$ cat src/rtl/types_pkg.sv
// rtl/types_pkg.sv - shared types for the frame draw scheduler
//
// Purpose: pixel colour type, scheduler FSM states and write-port owner
// encoding, plus the state-to-owner mapping used by the top level.
// Ports: none (package).
package types_pkg;

  typedef logic [15:0] color_t;

  typedef enum logic [2:0] {
    IDLE,
    BG_START,
    BG_WAIT,
    SH_START,
    SH_WAIT,
    DRAIN,
    SWAP
  } sched_state_t;

  typedef enum logic [1:0] {
    SRC_NONE,
    SRC_BG,
    SRC_SHAPE
  } draw_src_t;

  // A drawer owns the frame-buffer port from its start cycle through its done cycle.
  function automatic draw_src_t owner_of(input sched_state_t s);
    case (s)
      BG_START, BG_WAIT: return SRC_BG;
      SH_START, SH_WAIT: return SRC_SHAPE;
      default:           return SRC_NONE;
    endcase
  endfunction

endpackage

$ cat src/rtl/frame_draw_scheduler_fb_write_mux.sv
// rtl/frame_draw_scheduler_fb_write_mux.sv - registered frame-buffer write selector
//
// Purpose: forwards the write stream of the current owner to the frame-buffer
// port with one cycle of latency; writes from the other stream are dropped.
// Ports:
//   clk, rst                          clock, synchronous active-high reset
//   src                               current owner (SRC_NONE drops everything)
//   bg_write_en/addr/data             background drawer stream
//   shape_write_en/addr/data          shape drawer stream
//   fb_write_en/addr/data             registered frame-buffer write port
module fb_write_mux
  import types_pkg::*;
#(
  parameter int ADDR_W = 15
) (
  input  logic              clk,
  input  logic              rst,
  input  draw_src_t         src,
  input  logic              bg_write_en,
  input  logic [ADDR_W-1:0] bg_write_addr,
  input  color_t            bg_write_data,
  input  logic              shape_write_en,
  input  logic [ADDR_W-1:0] shape_write_addr,
  input  color_t            shape_write_data,
  output logic              fb_write_en,
  output logic [ADDR_W-1:0] fb_write_addr,
  output color_t            fb_write_data
);

  // Address/data only load on an accepted write so they hold otherwise.
  always_ff @(posedge clk) begin
    if (rst) begin
      fb_write_en   <= 1'b0;
      fb_write_addr <= '0;
      fb_write_data <= '0;
    end else begin
      fb_write_en <= 1'b0;
      case (src)
        SRC_BG: begin
          fb_write_en <= bg_write_en;
          if (bg_write_en) begin
            fb_write_addr <= bg_write_addr;
            fb_write_data <= bg_write_data;
          end
        end
        SRC_SHAPE: begin
          fb_write_en <= shape_write_en;
          if (shape_write_en) begin
            fb_write_addr <= shape_write_addr;
            fb_write_data <= shape_write_data;
          end
        end
        default: ;
      endcase
    end
  end

endmodule

$ cat src/rtl/frame_draw_scheduler.sv
// rtl/frame_draw_scheduler.sv - sequences background and shape drawers for one frame
//
// Purpose: on frame_start runs the background drawer, then the shape drawer
// once per shape index, waits one drain cycle for the last registered write,
// then handshakes a buffer swap. Owns the single frame-buffer write port.
// Optional build macro: FRAME_OVERRUN_COUNT_EN enables the dropped
// frame_start counter; without it overrun_count is tied to zero.
// Ports:
//   clk, rst                          clock, synchronous active-high reset
//   frame_start, shape_count          frame request and shape count (clamped)
//   busy, frame_done                  status; frame_done pulses on swap_ack
//   bg_start, bg_done, bg_write_*     background drawer control and stream
//   shape_start, shape_idx,
//   shape_done, shape_write_*         shape drawer control and stream
//   fb_write_*                        registered frame-buffer write port
//   swap_req, swap_ack                buffer swap handshake
//   overrun_count                     frame_start requests seen while busy
module frame_draw_scheduler
  import types_pkg::*;
#(
  parameter int BUFFER_WIDTH      = 160,
  parameter int BUFFER_HEIGHT     = 120,
  parameter int BUFFER_ADDR_WIDTH = $clog2(BUFFER_WIDTH * BUFFER_HEIGHT),
  parameter int MAX_SHAPES        = 16,
  parameter int CNT_W             = $clog2(MAX_SHAPES + 1),
  parameter int IDX_W             = $clog2(MAX_SHAPES)
) (
  input  logic                         clk,
  input  logic                         rst,
  input  logic                         frame_start,
  input  logic [CNT_W-1:0]             shape_count,
  output logic                         busy,
  output logic                         frame_done,
  output logic                         bg_start,
  input  logic                         bg_done,
  input  logic                         bg_write_en,
  input  logic [BUFFER_ADDR_WIDTH-1:0] bg_write_addr,
  input  color_t                       bg_write_data,
  output logic                         shape_start,
  output logic [IDX_W-1:0]             shape_idx,
  input  logic                         shape_done,
  input  logic                         shape_write_en,
  input  logic [BUFFER_ADDR_WIDTH-1:0] shape_write_addr,
  input  color_t                       shape_write_data,
  output logic                         fb_write_en,
  output logic [BUFFER_ADDR_WIDTH-1:0] fb_write_addr,
  output color_t                       fb_write_data,
  output logic                         swap_req,
  input  logic                         swap_ack,
  output logic [15:0]                  overrun_count
);

  localparam logic [CNT_W-1:0] MAX_CNT = CNT_W'(MAX_SHAPES);

  sched_state_t     state;
  logic [CNT_W-1:0] count_q;
  logic [IDX_W-1:0] idx;
  logic             last_shape;

  // Only evaluated in shape states, where count_q is known to be non-zero.
  assign last_shape = (CNT_W'(idx) == count_q - CNT_W'(1));

  always_ff @(posedge clk) begin
    if (rst) begin
      state   <= IDLE;
      count_q <= '0;
      idx     <= '0;
    end else begin
      case (state)
        IDLE: begin
          if (frame_start) begin
            count_q <= (shape_count > MAX_CNT) ? MAX_CNT : shape_count;
            idx     <= '0;
            state   <= BG_START;
          end
        end
        BG_START: state <= BG_WAIT;
        BG_WAIT: begin
          if (bg_done) state <= (count_q != '0) ? SH_START : DRAIN;
        end
        SH_START: state <= SH_WAIT;
        SH_WAIT: begin
          if (shape_done) begin
            if (last_shape) begin
              state <= DRAIN;
            end else begin
              idx   <= idx + IDX_W'(1);
              state <= SH_START;
            end
          end
        end
        DRAIN: state <= SWAP;
        SWAP: begin
          if (swap_ack) state <= IDLE;
        end
        default: state <= IDLE;
      endcase
    end
  end

  // Control outputs are straight decodes of the state register; frame_done
  // has to follow swap_ack in the same cycle.
  assign busy        = (state != IDLE);
  assign bg_start    = (state == BG_START);
  assign shape_start = (state == SH_START);
  assign swap_req    = (state == SWAP);
  assign frame_done  = (state == SWAP) && swap_ack;
  assign shape_idx   = idx;

  fb_write_mux #(
    .ADDR_W(BUFFER_ADDR_WIDTH)
  ) u_fb_write_mux (
    .clk              (clk),
    .rst              (rst),
    .src              (owner_of(state)),
    .bg_write_en      (bg_write_en),
    .bg_write_addr    (bg_write_addr),
    .bg_write_data    (bg_write_data),
    .shape_write_en   (shape_write_en),
    .shape_write_addr (shape_write_addr),
    .shape_write_data (shape_write_data),
    .fb_write_en      (fb_write_en),
    .fb_write_addr    (fb_write_addr),
    .fb_write_data    (fb_write_data)
  );

`ifdef FRAME_OVERRUN_COUNT_EN
  logic [15:0] overrun_q;

  always_ff @(posedge clk) begin
    if (rst) begin
      overrun_q <= 16'd0;
    end else if (frame_start && busy && (overrun_q != 16'hFFFF)) begin
      overrun_q <= overrun_q + 16'd1;
    end
  end

  assign overrun_count = overrun_q;
`else
  assign overrun_count = 16'd0;
`endif

endmodule

$ cat config.mk
export PLATFORM = asap7
export DESIGN_NAME = frame_draw_scheduler
export DESIGN_NICKNAME = d
export VERILOG_FILES = /design/src/rtl/types_pkg.sv /design/src/rtl/frame_draw_scheduler_fb_write_mux.sv /design/src/rtl/frame_draw_scheduler.sv
export SDC_FILE = /design/constraint.sdc
export NUM_CORES = 1
export LEC_CHECK = 0
export ABC_AREA = 1
export BUFFER_PORTS_ARGS = -buffer_cell BUFx2_ASAP7_75t_R
export CAP_MARGIN = 0
export CORE_MARGIN = 2.5
export CORE_UTILIZATION = 30
export CORNER = BC
export DETAILED_ROUTE_END_ITERATION = 10
export GPL_TIMING_DRIVEN = 0
export SLEW_MARGIN = 25
export SYNTH_ARGS = -nofsm -noshare
export SYNTH_HDL_FRONTEND = slang
export SYNTH_SLANG_ARGS = --single-unit
export TNS_END_PERCENT = 30
$ cat constraint.sdc
# times in ps, capacitances in fF
create_clock -name clk -period 280 [get_ports clk]
set_input_delay 56 -clock clk [delete_from_list [all_inputs] [get_ports clk]]
set_output_delay 56 -clock clk [all_outputs]
set_load 5 [all_outputs]
==> metrics list, run 1 <==
* Number of distinct library cell variants in the gate-level netlist after synthesis: 24
* Area of the die: ~270 sq um
- Final critical delay including setup and external delays: 237 ps
- Slew @ Worst Pin: 69.3 ps
- Count of warnings emitted by yosys: 1
- Between clock sinks in the finished design, the worst skew comes to 1.96 ps.
- Cell accounting for the most synthesized area: DFFHQNx1
- Critical path required time: approximately 220 ps
- Leading cell type in the layout, fill and taps excluded: BUFx2
- CTS saw between 40 and 50 sinks.
- For this run, the register share of the synthesized area comes to 0.329.
- The largest individual stage delay along the critical path comes from the cell DFFHQNx1.
* Finished layout cell area: 51.3 sq um
- Setup violations remaining at the end of the flow were counted as 0.
* Hold Buf Count CTS: 0
- Final non-filler cell total: between 500 and 600
* M3 Wirelength: 464 um
* Vias in the first global route: 3114
* Share of power burned in combinational logic: 0.610
- After clock tree synthesis, the clock-pin slew on the worst setup and hold paths is 19 ps.
* Die boundary height: approximately 16 um
- Flop pwr share: 0.298
- The synthesized netlist occupies a cell area of between 30 and 40 sq um.
- Maximum Capacitance Violations: 0
- Relative area change from synthesis to final layout: 31.4%
* Wire length on M4: 183 um
- Main area contributors after synthesis: DFFHQNx1, OA211x2, NAND2x1, AO21x1, AND2x2
- Clock tree from TritonCTS: built
* Layout cell share with drive strength beyond 1: 0.504
- The share of total power dissipated in the clock network is 0.092.
- The number of pins with negative max-slew slack in the final report was 0.
* Fraction of post-synthesis cell area in the top cell type by area: 0.329
- Utilization of the core after routing: 0.408
- Sequential cell area: 12.8 sq um
- Global routing finished with a remaining overflow of 0.
- Power spent charging and discharging nets: 0.730 mW
- Internal Dissipation: 0.940 mW
* Routed Antenna Nets: 0
- Data on the critical path arrives at its endpoint at 181 ps.
- The setup path with the least slack is of type flip-flop to output port.
- Ports placed on the boundary: 132
- In the final layout, the multi-input gates occupy between 20 and 25 sq um.
* Category of the worst setup path launch point: flip-flop
* RSZ-0062 raised after global routing: false
- The filler cells instantiated in the layout total around 680.
- Path category of the worst min-delay check: primary input to flip-flop
- Sw frac: 0.437
* Wire length reported by the detailed router: 1100 um
- Horiz. Die Dim: 16.4 um
- The clock passes through at most 2 buffers.
- Worst path cell trace: INVx2 -> AND3x1 -> AND2x2 -> BUFx2
- Layout Nets: between 500 and 600
* Overall power of the completed layout: 1.67 mW
- Final worst path period share: 0.846
* Pin count of the biggest net entering global routing: 14
- Once the clock tree was built, the setup fixing pass inserted 0 buffers.
- WL M2: between 300 and 400 um
- Together, buffers and inverters on the worst path number 2.
- Headroom to the max-slew limit came out at 0.784.
- Summed over all cells, the static leakage comes to 32.2 nW.
- Row Count: 41
- VDD sags by at most roughly 6.1 mV.
- Dividing the detail-routed via count by the number of cells gives between 5 and 6.
- Highest-count cells in the layout ignoring fill and taps: BUFx2, INVx1, NAND2x1, DFFHQNx1
- Combined global-route utilization of all metal layers: 0.0492
- The run finished with clean final reports.
- For this block, the initial DRC count from the detailed router was slightly below 90.
* Synthesized flop and latch total: 44
* Total of cells resized after clock tree synthesis: 0
- The number of hold violations in the final report came to 0.
- HPWL after detailed placement: 953 um
* Depth of the CTS H-tree: 2
- Pre-Repair DR Iteration Count: 3
- For this configuration, the core starts out at a cell density of 0.311.
* Clock latency on the worst-skew pair: 43 ps
- Post-synthesis average cell area: about 0.11 sq um
- Cell at the root of the clock tree: BUFx4
- Number of input and output port buffers inserted: 114
* Total CTS buffers: 5
* Crit end category: output port
- Area after DPL: 50.4 sq um
* Power per unit of standard cell area: 32600 mW/mm^2
* Achievable frequency: 4.22 GHz
- In the routed design, unresolved DRC markers number 0.
* Via Count: 3118
- Slowest cell delay on critical path: 56 ps
- Post-synthesis instance total: 343
* Last weighted congestion value of the routability-driven placer: around 0.52
- Dividing the detail-routed wire length by the instance count gives 1.96 um.
- In this design, the largest share of critical-path delay is due to flip-flops.
- Highest net fanout along the worst path: 7
- Core area: 126 sq um
- The repair_antennas step left the layout with diodes totalling 0.
- Once placement completed, the tool counted placed cells totaling 554.
* Setup TNS: 0 ps
- Global-route wire length before repair: 1650 um
[power by group through the flow]
stage	combinational [mW]	sequential (mW)	clock [mW]
2_1_floorplan	0.832	0.501	0
3_3_place_gp	1.03	0.508	0
6_report	1.02	0.497	0.153
3_5_place_dp	1.03	0.509	0
5_1_grt	1.07	0.504	0.163
4_1_cts	1.03	0.498	0.156
[worst paths after layout]
| check | slack (ps) | cells past startpoint | startpoint | to |
|---|---|---|---|---|
| hold reg to reg | 56 | 2 | count_q[4] | count_q[4] |
| setup reg to reg | 52 | 8 | state[2] | u_fb_write_mux.fb_write_data[1] |
| hold / removal | 28 | 2 | rst | state[2] |
| setup / recovery | 43 | 4 | state[2] | frame_done |
[cells by family (layout without fill, tap and decap cells)]
group	after synthesis	in the layout	share of synthesized area
and+or+nand+nor	106	106	0.256
AOI/OAI and AO/OA	98	98	0.268
buffers and inverters	91	213	0.134
DFF	44	44	0.329
xor gates and xnor gates	3	3	0.0123
other	1	16	0.00112
[flip-flops by register name, summed over array words and instances, names as in the netlist]
signal / cells
state: 3
shape_idx: 4
u_fb_write_mux.fb_write_addr: 15
count_q: 5
u_fb_write_mux.fb_write_data: 16
u_fb_write_mux.fb_write_en: 1
[metrics by stage]
step	hold slack (ps)	worst slack, ps
after floorplan	52.9	71.1
after global placement	54.5	48.0
after detailed placement	55.5	47.8
after CTS	27.7	42.4
after global routing	28.0	38.3
final	27.7	43.0
[routing by layer]
| metal | global-route usage | share of wire | vias to the layer above |
|---|---|---|---|
| M2 | 0.0825 | 0.32 | 1505 |
| M7 | 0 | 0 | - |
| M6 | 0 | 0 | 0 |
| M5 | 0.0255 | 0.094 | 2 |
| M4 | 0.0468 | 0.17 | 87 |
| M3 | 0.0900 | 0.42 | 178 |
| M1 | - | - | 1346 |
[Yosys cell counts (all sizes together)]
library cell,count
INV,57
NAND2,45
DFFHQN,44
AO21,36
OA211,36
AND2,35
BUF,34
NOR2,11
AND3,10
AOI21,10
OAI21,8
OA21,4
NOR3,3
XOR2,3
AOI22,2
NAND3,2
AO221,1
OA22,1
TIELO,1
[area by class of cell]
| type | count | area share |
|---|---|---|
| Sequential cell | 44 | 0.250 |
| Clock buffer | 7 | 0.0159 |
| Timing Repair Buffer | 114 | 0.162 |
| Buffer | 34 | 0.0526 |
| Tie cell | 16 | 0.0137 |
| Inverter | 57 | 0.0495 |
| Multi-Input combinational cell | 207 | 0.408 |
| Clock inverter | 1 | 0.00142 |
| Tap cell | 82 | 0.0466 |
(Power assumes the default switching activity.)
==> inputs of run 2 (changes only) <==
Settings changed: ABC_AREA 1 to 0.
Clock period 280 ps to 235 ps, I/O delays scaled along.
==> metrics list, run 2 <==
* Overall power of the completed layout: 2.10 mW (+26%)
- The area of the core was 133 sq um (+5.9%).
- The number of pins with negative max-slew slack in the final report was 0 (unchanged).
- Layout Nets: 577 (+4.2%)
- The number of detailed-route iterations in the first pass is 4 (+1).
* Top register by number of flip-flops: u_fb_write_mux.fb_write_data
* Crit path max-delay cell type: DFFHQNx1
* Slew @ Worst Pin: 44.4 ps (-24.9 ps)
* Layout cell share with drive strength beyond 1: 0.479 (-0.0250)
- The critical path goes through BUFx6f -> OR3x2 -> INVx1 -> BUFx2.
* Peak supply drop: 6.55 mV (+6.6%)
* Clock tree from TritonCTS: built
- Number of hold violations in the final report: 0 (unchanged)
- The starting density of the core came to 0.312 (+0.00157).
* Via-to-Cell Ratio: 6.34 (+14%)
- Row Count: 42 (+2.4%)
* Data arrival time at the worst-slack endpoint: 181 ps (about the same)
- Final critical delay including setup and external delays: 228 ps
- The largest registers in the layout are u_fb_write_mux.fb_write_data x16, u_fb_write_mux.fb_write_addr x15, count_q x5.
- The portion of synthesized cell area occupied by the leading cell type was 0.309 (-0.0198).
- Outcome: finished clean
- Last weighted congestion value of the routability-driven placer: 0.523 (about the same)
- The number of buffers inserted during clock tree synthesis came to 5 (unchanged).
- Fraction of registers with async set or reset after synthesis: 0 (unchanged)
- Cell Area, Synth: 41.5 sq um (+6.4%)
- Final non-filler cell total: 587 (+4.4%)
- The pin count of the biggest net entering global routing came to 16 (+2).
- Horiz. Die Dim: 16.8 um (+2.2%)
- Sequential-to-total area share from yosys stat: 0.309 (-0.0198)
- Wire length reported by the detailed router: 1310 um (+19%)
- Overall overflow remaining after global route: 0 (unchanged)
- The total clock sinks was 44 (unchanged).
* Maximum Capacitance Violations: 0 (unchanged)
* Leading cell type in the layout, fill and taps excluded: BUFx2
- The H-tree depth came to 2 (unchanged).
- Number of flip-flops under the largest register name: 16 (unchanged)
- Critical path required time: 188 ps (-36 ps)
- Post-synthesis instance total: 366 (+6.7%)
- Main area contributors after synthesis: DFFHQNx1, AND3x1, OA211x2, OR3x1, AO21x1
- Routed Antenna Nets: 0 (unchanged)
* Synthesized flop and latch total: 44 (unchanged)
- Count of warnings emitted by yosys: 1 (unchanged)
* Synth top cells by count: AND3x1, DFFHQNx1, INVx1
- Post-synthesis average cell area: 0.113 sq um (-0.30%)
* Die boundary height: 16.8 um (+2.2%)
* Number of fill cells: 716 (+5.6%)
- Flip-flop cell with the highest count after synthesis: DFFHQNx1
- HPWL after detailed placement: 1060 um (+11%)
* Most frequently used cell type in the post-synthesis netlist: AND3x1
- The finished layout cell area is 53.8 sq um (+4.9%).
- Power per unit of standard cell area: 39000 mW/mm^2 (+20%)
* Cell at the root of the clock tree: BUFx4
* Via Count: 3723 (+19%)
* Area after DPL: 52.9 sq um (+5.1%)
- The maximum count of clock buffers along a single path was 2 (unchanged).
* Setup TNS: 0 ps (unchanged)
- The area of the die is 281 sq um (+4.4%).
- Initial detailed-routing violation count: 154 (+75%)
- The global-route wire length before repair is 1960 um (+19%).
- Cell Count Post-Placement: 579 (+4.5%)
- Ports placed on the boundary: 132 (unchanged)
- Remaining design rule violation count: 0 (unchanged)
- RSZ-0062 raised after global routing: false
- The post-synthesis cell type count is 35 (+46%).
- Path category of the worst min-delay check: primary input to flip-flop
* Category of the worst setup path launch point: flip-flop
* Leakage power of the design: 36.3 nW (+12%)
- The setup path with the least slack is of type flip-flop to output port.
- Vias in the first global route: 3598 (+16%)
- Highest net fanout along the worst path: 15 (+8)
* Number of input and output port buffers inserted: 114 (unchanged)
- Clock latency on the worst-skew pair: 43 ps (about the same)
* Slowest cell delay on critical path: 43 ps (-13 ps)
- Highest-count cells in the layout ignoring fill and taps: BUFx2, AND3x1, INVx1
* Endpoints failing setup: 0 (unchanged)
- Worst clock skew on the final layout: 2.14 ps (+0.179 ps)
* Combined global-route utilization of all metal layers: 0.0548 (+0.00564)
- The biggest area contributor in the post-synthesis netlist is DFFHQNx1.
* Antenna Diode Count: 0 (unchanged)
* Utilization of the core after routing: 0.405 (-0.00371)
- Based on the critical path, the design can be clocked at up to about 4.4 GHz.
* Relative area change from synthesis to final layout: 29.5%
- The max-slew headroom at the worst pin came to 0.861 (+0.0778).
* Clock-pin slew of the registers on the worst-case setup and hold paths: 20 ps (about the same)
* Final worst path period share: 0.971
* Crit end category: output port
- The hold buffer count at CTS was 0 (unchanged).
- WL/cell: 2.23 um (+14%)
-- run 2: changes by cell type in the layout (fill, tap and decap cells not counted), moves of 3 or more --
cell	before	now
BUFx2	146	153
OR3x1	0	37
AND3x1	8	49
NOR2x1	10	13
AND4x1	0	4
OAI21x1	8	1
OA21x2	4	13
XNOR2x2	0	3
AND2x2	35	7
NAND2x1	44	9
INVx1	54	44
AOI21x1	10	1
BUFx3	0	5
-- run 2: final timing paths --
path	slack, ps	end	cells after the start	startpoint
setup / recovery	7	shape_start	4	state[1]
hold / removal	26	count_q[2]	3	shape_count[2]
setup reg to reg	32	u_fb_write_mux.fb_write_addr[14]	6	state[1]
hold reg to reg	60	count_q[3]	2	count_q[3]
-- run 2: timing repair --
item                                    4_1_cts  5_1_grt
resized for setup                             2        0
endpoints found under the setup margin        1        0
setup buffers                                 1        0
endpoints found under the hold margin         0        0
-- run 2: metal layers --
layer | part of all wire | up-vias | routed length (um) | GRT usage
M1 | - | 1506 | - | -
M2 | 0.37 | 1882 | 482 | 0.110
M3 | 0.42 | 244 | 554 | 0.0997
M4 | 0.12 | 91 | 158 | 0.0311
M5 | 0.085 | 0 | 111 | 0.0292
M6 | 0 | 0 | 0 | 0
M7 | 0 | - | 0 | 0
-- run 2: where the power goes --
group / internal, mW / leakage [nW] / total, mW / switching, mW
Sequential: 0.500 / 7.20 / 0.545 / 0.0452
Clock: 0.0674 / 0.598 / 0.172 / 0.104
Combinational: 0.653 / 28.4 / 1.38 / 0.728
Total: 1.22 / 36.3 / 2.10 / 0.878
-- run 2: kinds of logic (layout without fill, tap and decap cells) --
| logic type | count (synthesis) | count (layout) | share of synthesized area |
|---|---|---|---|
| other | 1 | 16 | 0.00105 |
| AND/OR/NAND/NOR | 131 | 131 | 0.291 |
| XOR/XNOR | 5 | 5 | 0.0197 |
| flip-flops | 44 | 44 | 0.309 |
| AO/OA/AOI/OAI | 92 | 92 | 0.240 |
| buffers and inverters | 93 | 215 | 0.139 |
-- run 2: worst max-delay path, delay by kind of cell, from the launching register on --
family	cells	cell delay, ps
buffers and inverters	3	51
flip-flops	1	43
AND/OR/NAND/NOR	1	41
-- run 2: through the flow --
step	setup WS (ps)	hold slack, ps
after floorplan	51.5	57.4
after global placement	32.1	59.9
after detailed placement	31.8	60.6
after CTS	4.31	24.7
after global routing	0.293	24.0
final	6.72	25.8
-- run 2: cell type report --
class	count	area, sq um	area share
clock buffers	6	0.627	0.0117
tie cells	16	0.700	0.0130
flip-flops and latches	44	12.8	0.239
well taps	84	2.45	0.0456
repair buffers	115	8.40	0.156
plain buffers	45	3.60	0.0670
clock inverters	2	0.175	0.00325
multi-input cells	228	22.9	0.425
inverters	47	2.10	0.0390
==> inputs of run 3 (changes only) <==
Settings changed: HOLD_SLACK_MARGIN set to 2.0.
Clock period 235 ps to 230 ps, I/O delays scaled along.
==> metrics list, run 3 (synthesis results as in run 2) <==
* Wire length reported by the detailed router: 1310 um (+0.31%)
* Die boundary height: 16.8 um (unchanged)
- Power per unit of standard cell area: 39700 mW/mm^2 (+1.8%)
- The flow ran to the end, and the final reports show no timing, DRC or antenna violations.
* Number of flip-flops under the largest register name: 16 (unchanged)
- Remaining design rule violation count: 0 (unchanged)
- Data arrival time at the worst-slack endpoint: 176 ps (-5 ps)
- From synthesis to final layout, the design area changed by 30.5%.
- In the final layout, the registers with the most flip-flops are u_fb_write_mux.fb_write_data x16, u_fb_write_mux.fb_write_addr x15, count_q x5.
* Row Count: 42 (unchanged)
- Number of instances on the worst hold path: 3 (unchanged)
- Worst path cell trace: BUFx3 -> BUFx4f -> NOR2x1 -> AND3x1 -> BUFx2
- The number of buffers inserted during clock tree synthesis came to 5 (unchanged).
* Logic depth of the worst register-to-register path: 7 (+1)
* Max_slew headroom: 0.863 (+0.00135)
- The number of detailed-route iterations in the first pass is 3 (-1).
* Area of the die: 281 sq um (unchanged)
* Number of hold violations in the final report: 0 (unchanged)
- Vias in the first global route: 3598 (unchanged)
- Crit end category: output port
- Initial detailed-routing violation count: 127 (-18%)
- The H-tree depth came to 2 (unchanged).
- The net count reported at finish came to 581 (+0.69%).
- Setup repair after global routing left no endpoint under its margin.
* Achievable frequency: 4.50 GHz
* Crit path max-delay cell type: DFFHQNx1
- The core occupancy in the finished layout came to 0.408 (+0.00285).
- Slew @ Worst Pin: 43.9 ps (-0.432 ps)
* Path category of the worst min-delay check: primary input to flip-flop
* Via-to-Cell Ratio: 6.40 (+0.87%)
* Layout cell share with drive strength beyond 1: 0.483 (+0.00411)
- Dividing the final minimum period by the clock period gives 0.967.
* Clock Path Buffers: 2 (unchanged)
- The half-perimeter wire length of the detailed placement result is 1060 um (unchanged).
- The setup clock skew after layout is 2.20 ps (+0.0535 ps).
* Clock-pin slew of the registers on the worst-case setup and hold paths: 20 ps (about the same)
- Initial Utilization: 0.312 (unchanged)
- Horiz. Die Dim: 16.8 um (unchanged)
* Maximum Capacitance Violations: 0 (unchanged)
- Antenna Diode Count: 0 (unchanged)
- Routed Antenna Nets: 0 (unchanged)
- Overall power of the completed layout: 2.15 mW (+2.5%)
- The final setup violation count came to 0 (unchanged).
* Critical path class: flip-flop to output port
- The maximum ir drop on the vdd rail was 6.55 mV (about the same).
- The overall fraction of global-route tracks in use is 0.0548 (unchanged).
- The number of pins with negative max-slew slack in the final report is 0 (unchanged).
- Top register by number of flip-flops: u_fb_write_mux.fb_write_data
* Clock latency on the worst-skew pair: 43 ps (about the same)
* Via Count: 3781 (+1.6%)
- Number of input and output port buffers inserted: 114 (unchanged)
* Cell at the root of the clock tree: BUFx4
- TritonCTS built the clock tree.
- Last weighted congestion value of the routability-driven placer: 0.523 (unchanged)
- Clk sink count: 44 (unchanged)
- The routed length per instance came to 2.22 um (-0.37%).
- Highest net fanout along the worst path: 10 (-5)
- The worst stage delay on the critical path was 43 ps (about the same).
- The remaining global-route overflow was 0 (unchanged).
- Hold Buf Count CTS: 0 (unchanged)
- The area of the core was 133 sq um (unchanged).
* Setup TNS: 0 ps (unchanged)
- The required time at the worst-slack endpoint was 184 ps (-4 ps).
* Global-route wire length before repair: 1960 um (unchanged)
- The leakage power of the design was 36.9 nW (+1.7%).
* Leading cell type in the layout, fill and taps excluded: BUFx2
- Highest-count cells in the layout ignoring fill and taps: BUFx2, AND3x1, INVx1
* Final critical delay including setup and external delays: ~220 ps
- The worst setup path is launched from a flip-flop.
* Ports placed on the boundary: 132 (unchanged)
* Pin count of the biggest net entering global routing: 16 (unchanged)
run 3: where the power goes:
group | internal, mW | leakage, nW | switching [mW]
registers | 0.511 | 7.20 | 0.0463
clock network | 0.0689 | 0.598 | 0.106
logic | 0.674 | 29.1 | 0.745
run 3: per-layer routing:
| metal | part of all wire | up-vias | global-route usage | wire, um |
|---|---|---|---|---|
| M1 | - | 1514 | - | - |
| M2 | 0.37 | 1934 | 0.110 | 482 |
| M3 | 0.42 | 242 | 0.0997 | 557 |
| M4 | 0.12 | 91 | 0.0311 | 158 |
| M5 | 0.086 | 0 | 0.0292 | 113 |
| M6 | 0 | 0 | 0 | 0 |
| M7 | 0 | - | 0 | 0 |
run 3: worst max-delay path: cells and delay by family, from the launching register on:
| family | cells | cell delay [ps] |
|---|---|---|
| buf+inv | 3 | 56 |
| flops | 1 | 43 |
| simple gates | 2 | 31 |
run 3: path summary, 6_finish.rpt:
path	from	endpoint	slack (ps)
worst max-delay path	state[2]	frame_done	8
worst max register to register	state[1]	u_fb_write_mux.fb_write_addr[14]	24
worst min register to register	count_q[3]	count_q[3]	60
worst min-delay path	rst	state[0]	25
run 3: layout make-up:
class | count | area (sq um)
tap | 84 | 2.45
buffer | 45 | 3.63
clock inverter | 2 | 0.175
sequential | 44 | 12.8
multi-input combinational | 228 | 22.9
fill | 713 | 78.7
tie | 16 | 0.700
clock buffer | 6 | 0.627
inverter | 47 | 2.10
timing repair buffer | 119 | 8.75
run 3: timing repair:
| action | in CTS | in global routing |
|---|---|---|
| setup buffers | 1 | 4 |
| hold endpoints to repair | 0 | 0 |
| gates resized for setup | 2 | 1 |
| pin swaps | 0 | 1 |
| endpoints found under the setup margin | 1 | 3 |
run 3: through the flow:
stage / hold slack, ps / std cells / cell area [sq um] / setup WS, ps
2_1_floorplan: 57.4 / 381 / 42.2 / 47.2
3_3_place_gp: 59.9 / 579 / 52.9 / 28.1
3_5_place_dp: 60.6 / 579 / 52.9 / 27.8
4_1_cts: 23.7 / 587 / 53.8 / 0.314
5_1_grt: 23.0 / 591 / 54.2 / 1.70
6_report: 24.8 / 591 / 54.2 / 7.61
